$ cat src/rtl/tff_counter_pkg.sv
// tff_counter_pkg: mode encodings shared by the counter and its users.
package tff_counter_pkg;
  typedef enum logic [1:0] {
    MODE_HOLD = 2'b00,
    MODE_UP   = 2'b01,
    MODE_DOWN = 2'b10,
    MODE_LOAD = 2'b11
  } mode_e;
endpackage

$ cat src/rtl/tff_cell.sv
// tff_cell: single T flip-flop with synchronous active-high reset to 0.
module tff_cell (
  input  logic clk,
  input  logic rst,
  input  logic t,
  output logic q
);
  always_ff @(posedge clk) q <= rst ? 1'b0 : q ^ t;
endmodule

$ cat src/rtl/tff_counter.sv
// tff_counter: modulus counter built from T flip-flop cells; next Q is always Q ^ t.
module tff_counter
  import tff_counter_pkg::*;
#(
  parameter int WIDTH    = 4,
  parameter int MAX_VAL  = 2**WIDTH-1,
  parameter int SATURATE = 0
) (
  input  logic             clk,
  input  logic             rst,
  input  logic             en,
  input  logic [1:0]       mode,
  input  logic [WIDTH-1:0] load_val,
  output logic [WIDTH-1:0] Q,
  output logic             tc,
  output logic             wrap
);
  localparam logic [WIDTH-1:0] MAX = WIDTH'(MAX_VAL);
  localparam bit SAT = SATURATE != 0;
  logic [WIDTH-1:0] t, up_t, dn_t, ld_v;
  logic at_max, at_min, wrap_d, wrap_q;
  assign up_t[0] = 1'b1;
  assign dn_t[0] = 1'b1;
  for (genvar g = 1; g < WIDTH; g++) begin : g_tog
    assign up_t[g] = &Q[g-1:0];
    assign dn_t[g] = ~|Q[g-1:0];
  end
  for (genvar g = 0; g < WIDTH; g++) begin : g_cell
    tff_cell u_cell (.clk(clk), .rst(rst), .t(t[g]), .q(Q[g]));
  end
  assign at_max = Q == MAX;
  assign at_min = Q == '0;
  assign ld_v   = load_val > MAX ? MAX : load_val;
  // At a bound, wrap toggles straight to the opposite bound; saturate freezes.
  always_comb begin
    t = !en                 ? '0 :
        mode == MODE_UP     ? (at_max ? (SAT ? '0 : Q) : up_t) :
        mode == MODE_DOWN   ? (at_min ? (SAT ? '0 : Q ^ MAX) : dn_t) :
        mode == MODE_LOAD   ? Q ^ ld_v : '0;
    tc     = en & ((mode == MODE_UP & at_max) | (mode == MODE_DOWN & at_min));
    wrap_d = tc & ~SAT;
  end
  always_ff @(posedge clk) wrap_q <= rst ? 1'b0 : wrap_d;
  assign wrap = wrap_q;
endmodule

$ cat config.mk
export PLATFORM = ihp-sg13g2
export DESIGN_NAME = tff_counter
export DESIGN_NICKNAME = d
export VERILOG_FILES = /design/src/rtl/tff_counter_pkg.sv /design/src/rtl/tff_cell.sv /design/src/rtl/tff_counter.sv
export SDC_FILE = /design/constraint.sdc
export NUM_CORES = 1
export LEC_CHECK = 0
export BUFFER_PORTS_ARGS = -buffer_cell sg13g2_buf_2
export CORE_AREA = 25 25 88 91
export CTS_CLUSTER_SIZE = 7
export DETAILED_ROUTE_END_ITERATION = 16
export DIE_AREA = 0 0 113 116
export PLACE_DENSITY = 0.4
export SYNTH_ARGS = -nofsm -noshare
export SYNTH_HDL_FRONTEND = slang
export SYNTH_SLANG_ARGS = --single-unit
$ cat constraint.sdc
create_clock -name clk -period 0.8 [get_ports clk]
set_input_delay 0.08 -clock clk [delete_from_list [all_inputs] [get_ports clk]]
set_output_delay 0.08 -clock clk [all_outputs]
set_load 0.005 [all_outputs]
==> results.json, run 1 <==
{
  "ios": 15,
  "post-route-util_pct": 27.74,
  "yosys.cell_types.count": 26,
  "relative_area_change_from_synthesis_to_final_layout_pct": 36.53,
  "synth.cell_area_sq_um": 814.7,
  "max_slew.worst_pin.slew_ps": 133.3,
  "synth_simple_gate_area_share_pct": 30.29,
  "vias": 472,
  "ctsRootBufferMaster": "sg13g2_buf_2",
  "synth-seq-cells": 5,
  "antenna_found_initial": 0,
  "hold_path_depth": 2,
  "synth_top_area_cell": "sg13g2_dfrbpq_1",
  "place_ws_ps": -34.13,
  "dp_cells": 81,
  "achievable-frequency_mhz": 1138,
  "hpwlAfterDp_microns": 1508,
  "globalRoutemetal4Util_pct": 0,
  "fin_ws_ps": -78.72,
  "grt.overflow.total": 0,
  "grt_start_max_net_pins": 9,
  "yosys.area_share.xor_xnor_pct": 3.564,
  "mostFrequentLayoutCell": "sg13g2_buf_2",
  "critPathRequiredTime_ps": 830,
  "synth-compound-area-share_pct": 18.26,
  "instances_no_fill": 91,
  "drtPass1Iterations": 4,
  "setup-violations-final": 3,
  "grtUsagemetal3_pct": 3.807,
  "total_leakage_power_nw": 184.9,
  "cts_sinks": 5,
  "layout.cells.most_common_list": "19 x sg13g2_buf_2, 11 x sg13g2_buf_1, 6 x sg13g2_a21oi_1",
  "cts-buffers-inserted": 3,
  "hold-worst-slack_ps": 109.2,
  "synthMuxAreaShare_pct": 4.455,
  "violations_in_the_final_reports": "setup timing",
  "remaining_drc_errors": 0,
  "chipHeight_microns": 116,
  "synth.area.top_cells": "sg13g2_dfrbpq_1 30%, sg13g2_a21oi_1 6.7%, sg13g2_buf_8 5.8%, sg13g2_o21ai_1 5.6%, sg13g2_mux2_1 4.5%",
  "cts-htree-levels": 1,
  "cts_hold_repair.buffers": 0,
  "cap_viol_max_count": 0,
  "largest_family_of_logic_cells_by_synthesized_area": "simple AND/OR/NAND/NOR gates",
  "setup.worst_path.class": "reg2reg",
  "final.period_utilization_pct": 109.8,
  "postSynthCellCount": 59,
  "grt_pass1_wl_microns": 2887,
  "r2r_cell_count": 5,
  "drv_fanout": 0,
  "timing.critical_path.to_type": "flip-flop",
  "dieWidth_microns": 113,
  "fillerInstances": 293,
  "finalHoldViolations": 0,
  "ctsLongestPathBuffers": 2,
  "n_tap_cell": 0,
  "rsz0062_at_grt": "true",
  "grt_util_all_layers_pct": 2.137,
  "seq_area_frac_synth_pct": 30.07,
  "total_wirelength_of_the_detailed_routed_design_microns": 1930,
  "fp-row-count": 17,
  "yosys_warnings": 1,
  "grt_busiest_layer": "Metal2",
  "port-buffer-count": 14,
  "clkLatencyLatePin_ps": 150,
  "cts_tree": "built",
  "result_of_the_run": "finished with violations",
  "worst_slew_margin_rel_pct": 94.68,
  "slew_violations": 0,
  "drive_above_1_share_pct": 31.87,
  "nets": 101,
  "skew_ps": 6.141,
  "initialDrtViolationCount": 21,
  "cp_max_fo": 3,
  "first_global_vias": 483,
  "antenna_left": 0,
  "critPathLaunchType": "flip-flop",
  "clk_transition_reported_paths_ps": 40,
  "timing.hold.worst.class": "in2reg",
  "syn-mean-instance-area_sq_um": 13.81,
  "worst-endpoint-arrival_ps": 910,
  "placeable_core_region_sq_mm": 0.004010,
  "routed_wire_length_per_instance_microns": 21.21,
  "initial_core_util_pct": 20.32,
  "period_minus_slack_ps": 878.7,
  "synth_top_cell_area_share_pct": 30.07,
  "routabilityCongestion": 0.4770,
  "design.die.area_sq_mm": 0.01311,
  "diode_insertion_count_for_antenna_repair": 0,
  "via_per_inst": 5.187,
  "power.ir.vdd_worst_mv": 2.769,
  "gr-usage-metal2_pct": 4.817,
  "powerDensity_mw_per_mm2": 625.3
}
==> sequential cells by signal, indices dropped and copies added (netlist names) <==
name,count
g_cell.u_cell.q,4
wrap,1
==> cells by family (layout without fill, tap and decap cells) <==
logic type,count (synthesis),after routing
compound gates,15,15
xor+xnor,2,2
buf+inv,9,37
flops,5,5
mux,2,2
other cells,1,5
simple gates,25,25
==> synth_stat cells <==
library cell	instances
sg13g2_a221oi_1	1
sg13g2_xor2_1	2
sg13g2_a21oi_1	6
sg13g2_inv_1	2
sg13g2_o21ai_1	5
sg13g2_buf_1	4
sg13g2_nor2b_2	1
sg13g2_nor2b_1	3
sg13g2_nor4_2	1
sg13g2_nand3_1	2
sg13g2_or2_1	1
sg13g2_dfrbpq_1	5
sg13g2_mux2_1	2
sg13g2_nand3b_1	1
sg13g2_nor2_1	3
sg13g2_nand2b_1	3
sg13g2_and2_1	1
sg13g2_a22oi_1	2
sg13g2_buf_4	1
sg13g2_tiehi	1
sg13g2_buf_8	2
sg13g2_and3_1	2
sg13g2_a21o_1	1
sg13g2_nor3_1	2
sg13g2_and4_1	1
sg13g2_nand2_1	4
==> worst max-delay path, cell delays in order, from the launching register on <==
cell and delay [ps]:
sg13g2_dfrbpq_2 200, sg13g2_nor4_2 160, sg13g2_buf_1 100, sg13g2_a22oi_1 70, sg13g2_o21ai_1 60, sg13g2_mux2_1 170
==> cell type report <==
type | instances | area, sq um | share of cell area, %
clock inverter | 1 | 5.443 | 0.4894
inverter | 2 | 10.89 | 0.9788
tie | 5 | 36.29 | 3.263
clock buffer | 3 | 27.22 | 2.447
multi-input combinational | 44 | 460.9 | 41.44
sequential | 5 | 252.2 | 22.68
timing repair buffer | 31 | 319.3 | 28.71
==> worst paths after layout <==
kind	start	end	slack, ps
max reg2reg	g_cell[0].u_cell.q	g_cell[3].u_cell.q	-80
min reg2reg	g_cell[3].u_cell.q	g_cell[3].u_cell.q	400
min	rst	g_cell[0].u_cell.q	110
max	g_cell[0].u_cell.q	g_cell[3].u_cell.q	-80
==> metal layers <==
layer | up-vias | wire (microns)
Metal5 | - | 0
Metal3 | 8 | 926
Metal2 | 201 | 974
Metal4 | 0 | 29
Metal1 | 263 | -
==> through the flow <==
step                      TNS (ps)  area (sq um)  power [mW]
after floorplan             -12.34         847.3      0.4745
after global placement      -112.3         996.1      0.5268
after detailed placement    -46.41         996.1      0.5259
after CTS                   -141.6          1096      0.6942
after global routing        -497.3          1112      0.7305
final                       -185.7          1112      0.6955
==> where the power goes <==
group,switching [mW],internal [mW]
combinational,0.0737,0.101
sequential,0.0119,0.365
clock,0.0669,0.0773
total,0.153,0.543
==> what timing repair did <==
item                                    CTS  global route
setup buffers                             5             2
pin swaps                                 7             4
endpoints found under the setup margin    4             6
resized for setup                         5             1
gates cloned                              0             0
(Power assumes the default switching activity.)
==> inputs of run 2 (changes only) <==
- SETUP_SLACK_MARGIN: default -> 0.5
==> run 2 against run 1 <==
Net effect: the flow still finishes with violations (setup timing); wire length is 11% higher; utilization is 4.8 points higher; die area is the same; via count grew 7.8%; hold slack improved by 15 ps; non-clock buffer count increased by 8; first-iteration DRC count is 100% higher; sequential power about the same; critical path type unchanged; critical endpoint unchanged.
==> results.json, run 2 (same netlist as run 1, synthesis figures left out) <==
{
  "result_of_the_run": "finished with violations",
  "violations_in_the_final_reports": "setup timing",
  "reg2reg_from": "g_cell[1].u_cell.q",
  "power.ir.vdd_worst_mv": 3.743,
  "vias": 509,
  "setup.worst_path.class": "reg2reg",
  "slew_violations": 0,
  "dp_cells": 82,
  "min_from": "rst",
  "grt.overflow.total": 0,
  "relative_area_change_from_synthesis_to_final_layout_pct": 60.13,
  "finalHoldViolations": 0,
  "remaining_drc_errors": 0,
  "power.sequential.fraction_pct": 49.2,
  "dieWidth_microns": 113,
  "antenna_found_initial": 0,
  "via_per_inst": 5.141,
  "hold-worst-slack_ps": 124.1,
  "drv_fanout": 0,
  "largest_register": "g_cell.u_cell.q",
  "clk_transition_reported_paths_ps": 40,
  "drtPass1Iterations": 4,
  "place_ws_ps": -33.88,
  "cts-buffers-inserted": 3,
  "comb_power_share_pct": 32.0,
  "design.die.area_sq_mm": 0.01311,
  "total_leakage_power_nw": 173.6,
  "layout.cells.most_common_list": "16 x sg13g2_buf_2, 16 x sg13g2_buf_1, 9 x sg13g2_buf_8",
  "first_global_vias": 494,
  "max_slew.worst_pin.slew_ps": 138.1,
  "placeable_core_region_sq_mm": 0.004010,
  "timing.critical_path.to_type": "flip-flop",
  "critPathLaunchType": "flip-flop",
  "power.internal_mw": 0.5947,
  "fp-row-count": 17,
  "cp_max_fo": 4,
  "startpoint": "g_cell[1].u_cell.q",
  "worst_slew_margin_rel_pct": 94.49,
  "design_power_total_mw": 0.7630,
  "critPathRequiredTime_ps": 830,
  "cts-htree-levels": 1,
  "clkLatencyLatePin_ps": 140,
  "routabilityCongestion": 0.4713,
  "cap_viol_max_count": 0,
  "diode_insertion_count_for_antenna_repair": 0,
  "initialDrtViolationCount": 43,
  "setup-violations-final": 6,
  "grt_util_all_layers_pct": 2.286,
  "flip_flop_count_of_the_largest_register_all_copies_and_words_added": 4,
  "worst-endpoint-arrival_ps": 990,
  "total_wirelength_of_the_detailed_routed_design_microns": 2135,
  "initial_core_util_pct": 20.32,
  "port-buffer-count": 14,
  "ctsLongestPathBuffers": 2,
  "net_load_switching_power_mw": 0.1681,
  "final.period_utilization_pct": 120.3,
  "timing.hold.worst.class": "in2reg",
  "achievable-frequency_mhz": 1039,
  "ctsRootBufferMaster": "sg13g2_buf_2",
  "antenna_left": 0,
  "finalSetupTns_ps": -485.4,
  "chipHeight_microns": 116,
  "switching_share_pct": 22.03,
  "hpwlAfterDp_microns": 1476,
  "ios": 15,
  "period_minus_slack_ps": 962.2,
  "skew_ps": 3.676,
  "powerDensity_mw_per_mm2": 584.9,
  "grt_pass1_wl_microns": 3096,
  "cts_sinks": 5,
  "n_tap_cell": 0,
  "nets": 109,
  "drive_above_1_share_pct": 35.35,
  "rsz0062_at_grt": "true",
  "grt_start_max_net_pins": 9,
  "routed_wire_length_per_instance_microns": 21.57,
  "fin_ws_ps": -162.2,
  "instances_no_fill": 99,
  "cts_tree": "built",
  "clock_group_share_of_total_power_pct": 18.8
}
-- run 2: cell count changes in the layout (fill, tap and decap cells not counted), moves of 2 or more --
cell	delta
sg13g2_buf_8	+5
sg13g2_buf_1	+5
sg13g2_nor3_1	-2
sg13g2_buf_2	-3
sg13g2_nor3_2	+2
-- run 2: final timing paths --
kind | cells past startpoint | to | slack (ps)
worst max register to register | 6 | g_cell[3].u_cell.q | -160
worst min-delay path | 2 | g_cell[0].u_cell.q | 120
worst min register to register | 3 | g_cell[3].u_cell.q | 480
worst max-delay path | 6 | g_cell[3].u_cell.q | -160
-- run 2: worst max-delay path: stages, from the launching register on --
cell and delay [ps]:
sg13g2_dfrbpq_2 200, sg13g2_nor4_2 170, sg13g2_buf_1 110, sg13g2_buf_1 70, sg13g2_a22oi_1 60, sg13g2_o21ai_1 60, sg13g2_mux2_1 170
-- run 2: metal layers --
layer   routed length (microns)  GRT usage (%)  vias up
Metal5                        0              0        -
Metal4                       38              0        0
Metal3                      990          3.807       10
Metal2                     1106          5.485      220
Metal1                        -              -      279
-- run 2: area by class of cell --
| class | instances | area (sq um) |
|---|---|---|
| clock buffer | 3 | 27.22 |
| clock inverter | 1 | 5.443 |
| fill | 294 | 2705 |
| inverter | 2 | 10.89 |
| multi-input combinational | 44 | 480.8 |
| sequential | 5 | 252.2 |
| tie | 5 | 36.29 |
| timing repair buffer | 39 | 491.7 |
-- run 2: timing repair --
action | 4_1_cts | 5_1_grt
gates resized for setup | 10 | 9
hold endpoints to repair | 0 | 0
pin swaps | 4 | 3
endpoints found under the setup margin | 11 | 11
setup buffers | 10 | 3
hold buffers | 0 | 0
-- run 2: power by group through the flow --
stage | sequential, mW | combinational, mW | clock (mW)
final | 0.376 | 0.244 | 0.143
after global routing | 0.377 | 0.265 | 0.167
after CTS | 0.374 | 0.198 | 0.149
after detailed placement | 0.383 | 0.143 | 0
after global placement | 0.383 | 0.145 | 0
after floorplan | 0.381 | 0.0962 | 0
-- run 2: metrics by stage --
| stage | instance area, sq um | utilization [%] |
|---|---|---|
| global route | 1305 | 32.53 |
| floorplan | 851.0 | - |
| finish | 1305 | 32.53 |
| detailed placement | 992.5 | 24.75 |
| global placement | 992.5 | 24.75 |
| CTS | 1179 | 29.41 |
==> inputs of run 3 (changes only) <==
- REMOVE_ABC_BUFFERS: default -> 1
==> run 3 against run 2 <==
Net effect: the run still ends with setup timing unresolved; cell area down 2.5%; first-iteration DRC count down 60%; sequential cell count unchanged; count of clock-buffer cells in the layout unchanged; maximum frequency up 7.9%; clock power about the same; hold slack better by 2.1 ps; cell count up 2.0%; die area unchanged; sequential share of layout area up 0.50 points; wire length down 7.6%; largest cell class is now multi-input gates; largest power group unchanged; highest routed layer unchanged.
==> results.json, run 3 (same netlist as run 1, synthesis figures left out) <==
{
  "result_of_the_run": "finished with violations",
  "timing.critical_path.buf_inv": 2,
  "ctsRootBufferMaster": "sg13g2_buf_2",
  "critPathTopFamily": "flip-flops",
  "timing.critical_path.to_type": "flip-flop",
  "nets": 111,
  "vias": 504,
  "setup-violations-final": 5,
  "clk_transition_reported_paths_ps": 40,
  "power.ir.vdd_worst_mv": 3.130,
  "hpwlAfterDp_microns": 1548,
  "cp_max_fo": 3,
  "wl_metal3_microns": 832,
  "design_area_sq_mm": 0.001272,
  "clock_group_share_of_total_power_pct": 19.0,
  "reg2reg_slack_ps": -90,
  "place_ws_ps": -70.43,
  "design.die.area_sq_mm": 0.01311,
  "ctsLongestPathBuffers": 2,
  "power.internal_mw": 0.5801,
  "skew_ps": 1.106,
  "ios": 15,
  "period_minus_slack_ps": 891.8,
  "net_load_switching_power_mw": 0.1620,
  "slew_violations": 0,
  "initialDrtViolationCount": 17,
  "antenna_found_initial": 0,
  "violations_in_the_final_reports": "setup timing",
  "port-buffer-count": 14,
  "drive_above_1_share_pct": 35.64,
  "rsz0062_at_grt": "true",
  "critPathRequiredTime_ps": 830,
  "finalHoldViolations": 0,
  "critPathLaunchType": "flip-flop",
  "max_stage_delay_ps": 200,
  "setup.worst_path.class": "reg2reg",
  "final.period_utilization_pct": 111.5,
  "fin_ws_ps": -91.80,
  "cts_hold_repair.buffers": 0,
  "clkLatencyLatePin_ps": 140,
  "achievable-frequency_mhz": 1121,
  "crit_path_cell_trace": "buf_1 > buf_2 > xor2_1 > a21oi_1 > a21oi_2 > mux2_1",
  "antenna_left": 0,
  "first_global_vias": 474,
  "fp-row-count": 17,
  "placeable_core_region_sq_mm": 0.004010,
  "power.sequential.fraction_pct": 50.5,
  "hold-worst-slack_ps": 126.2,
  "cap_viol_max_count": 0,
  "detail_route.wirelength.metal2_microns": 1132,
  "switching_share_pct": 21.82,
  "routed_wire_length_per_instance_microns": 19.52,
  "routabilityCongestion": 0.4900,
  "initial_core_util_pct": 20.32,
  "layout.cells.most_common_list": "18 x sg13g2_buf_2, 18 x sg13g2_buf_1, 8 x sg13g2_buf_8",
  "powerDensity_mw_per_mm2": 583.6,
  "cts_sinks": 5,
  "grt_util_all_layers_pct": 2.137,
  "worst_slew_margin_rel_pct": 95.24,
  "cts-buffers-inserted": 3,
  "drtPass1Iterations": 4,
  "grt_start_max_net_pins": 9,
  "comb_power_share_pct": 30.5,
  "grt_pass1_wl_microns": 2930,
  "max_slew.worst_pin.slew_ps": 119.3,
  "timing.hold.worst.class": "in2reg",
  "total_leakage_power_nw": 178.0,
  "cts-htree-levels": 1,
  "relative_area_change_from_synthesis_to_final_layout_pct": 56.12,
  "chipHeight_microns": 116,
  "cts_tree": "built",
  "remaining_drc_errors": 0,
  "dieWidth_microns": 113,
  "worst_path_max_delay_cell": "sg13g2_dfrbpq_2",
  "diode_insertion_count_for_antenna_repair": 0,
  "drv_fanout": 0,
  "finalSetupTns_ps": -326.8,
  "n_tap_cell": 0,
  "metal4RoutedLength_microns": 6,
  "via_per_inst": 4.990,
  "flip_flop_count_of_the_largest_register_all_copies_and_words_added": 4,
  "largest_register": "g_cell.u_cell.q",
  "total_wirelength_of_the_detailed_routed_design_microns": 1972,
  "worst-endpoint-arrival_ps": 920,
  "placed_cell_area_sq_mm": 0.001009,
  "grt.overflow.total": 0
}
==> run 3: changes by cell type in the layout (fill, tap and decap cells not counted) <==
cell	previous run	this run
sg13g2_a21oi_1	5	3
sg13g2_a21oi_2	1	3
sg13g2_buf_1	16	18
sg13g2_buf_2	16	18
sg13g2_buf_16	1	0
sg13g2_buf_8	9	8
sg13g2_nor3_1	0	1
sg13g2_nor3_2	2	1
==> run 3: power groups by stage <==
stage / combinational (mW) / clock (mW) / sequential [mW]
finish: 0.226 / 0.141 / 0.375
global route: 0.248 / 0.164 / 0.377
CTS: 0.190 / 0.148 / 0.375
detailed placement: 0.152 / 0 / 0.376
global placement: 0.153 / 0 / 0.375
floorplan: 0.0642 / 0 / 0.381
==> run 3: cell type report <==
cell class	count	area (sq um)
Fill cell	289	2738
Clock buffer	3	27.22
Sequential cell	5	252.2
Timing Repair Buffer	41	455.4
Multi-Input combinational cell	44	484.4
Inverter	2	10.89
Tie cell	5	36.29
Clock inverter	1	5.443
==> run 3: what timing repair did <==
action,4_1_cts,5_1_grt
setup buffers,6,6
pin swaps,4,5
resized for setup,14,8
setup endpoints to repair,11,11
==> run 3: final timing paths <==
check	from	to	depth (start not counted)
worst max-delay path	g_cell[2].u_cell.q	g_cell[2].u_cell.q	6
worst min-delay path	rst	g_cell[0].u_cell.q	2
worst max register to register	g_cell[2].u_cell.q	g_cell[2].u_cell.q	6
worst min register to register	g_cell[0].u_cell.q	g_cell[1].u_cell.q	4
==> run 3: metal layers <==
layer   vias to the layer above  global-route usage, %  part of all wire (%)
Metal5                        -                      0                     0
Metal4                        0                      0                  0.30
Metal3                        2                  3.583                    42
Metal2                      220                  5.098                    57
Metal1                      282                      -                     -
==> run 3: metrics by stage <==
step / power (mW) / std cells / utilization (%)
global placement: 0.5284 / 85 / 25.16
finish: 0.7422 / 101 / 31.72
global route: 0.7883 / 101 / 31.72
CTS: 0.7133 / 95 / 28.96
detailed placement: 0.5271 / 85 / 25.16
floorplan: 0.4451 / 56 / -
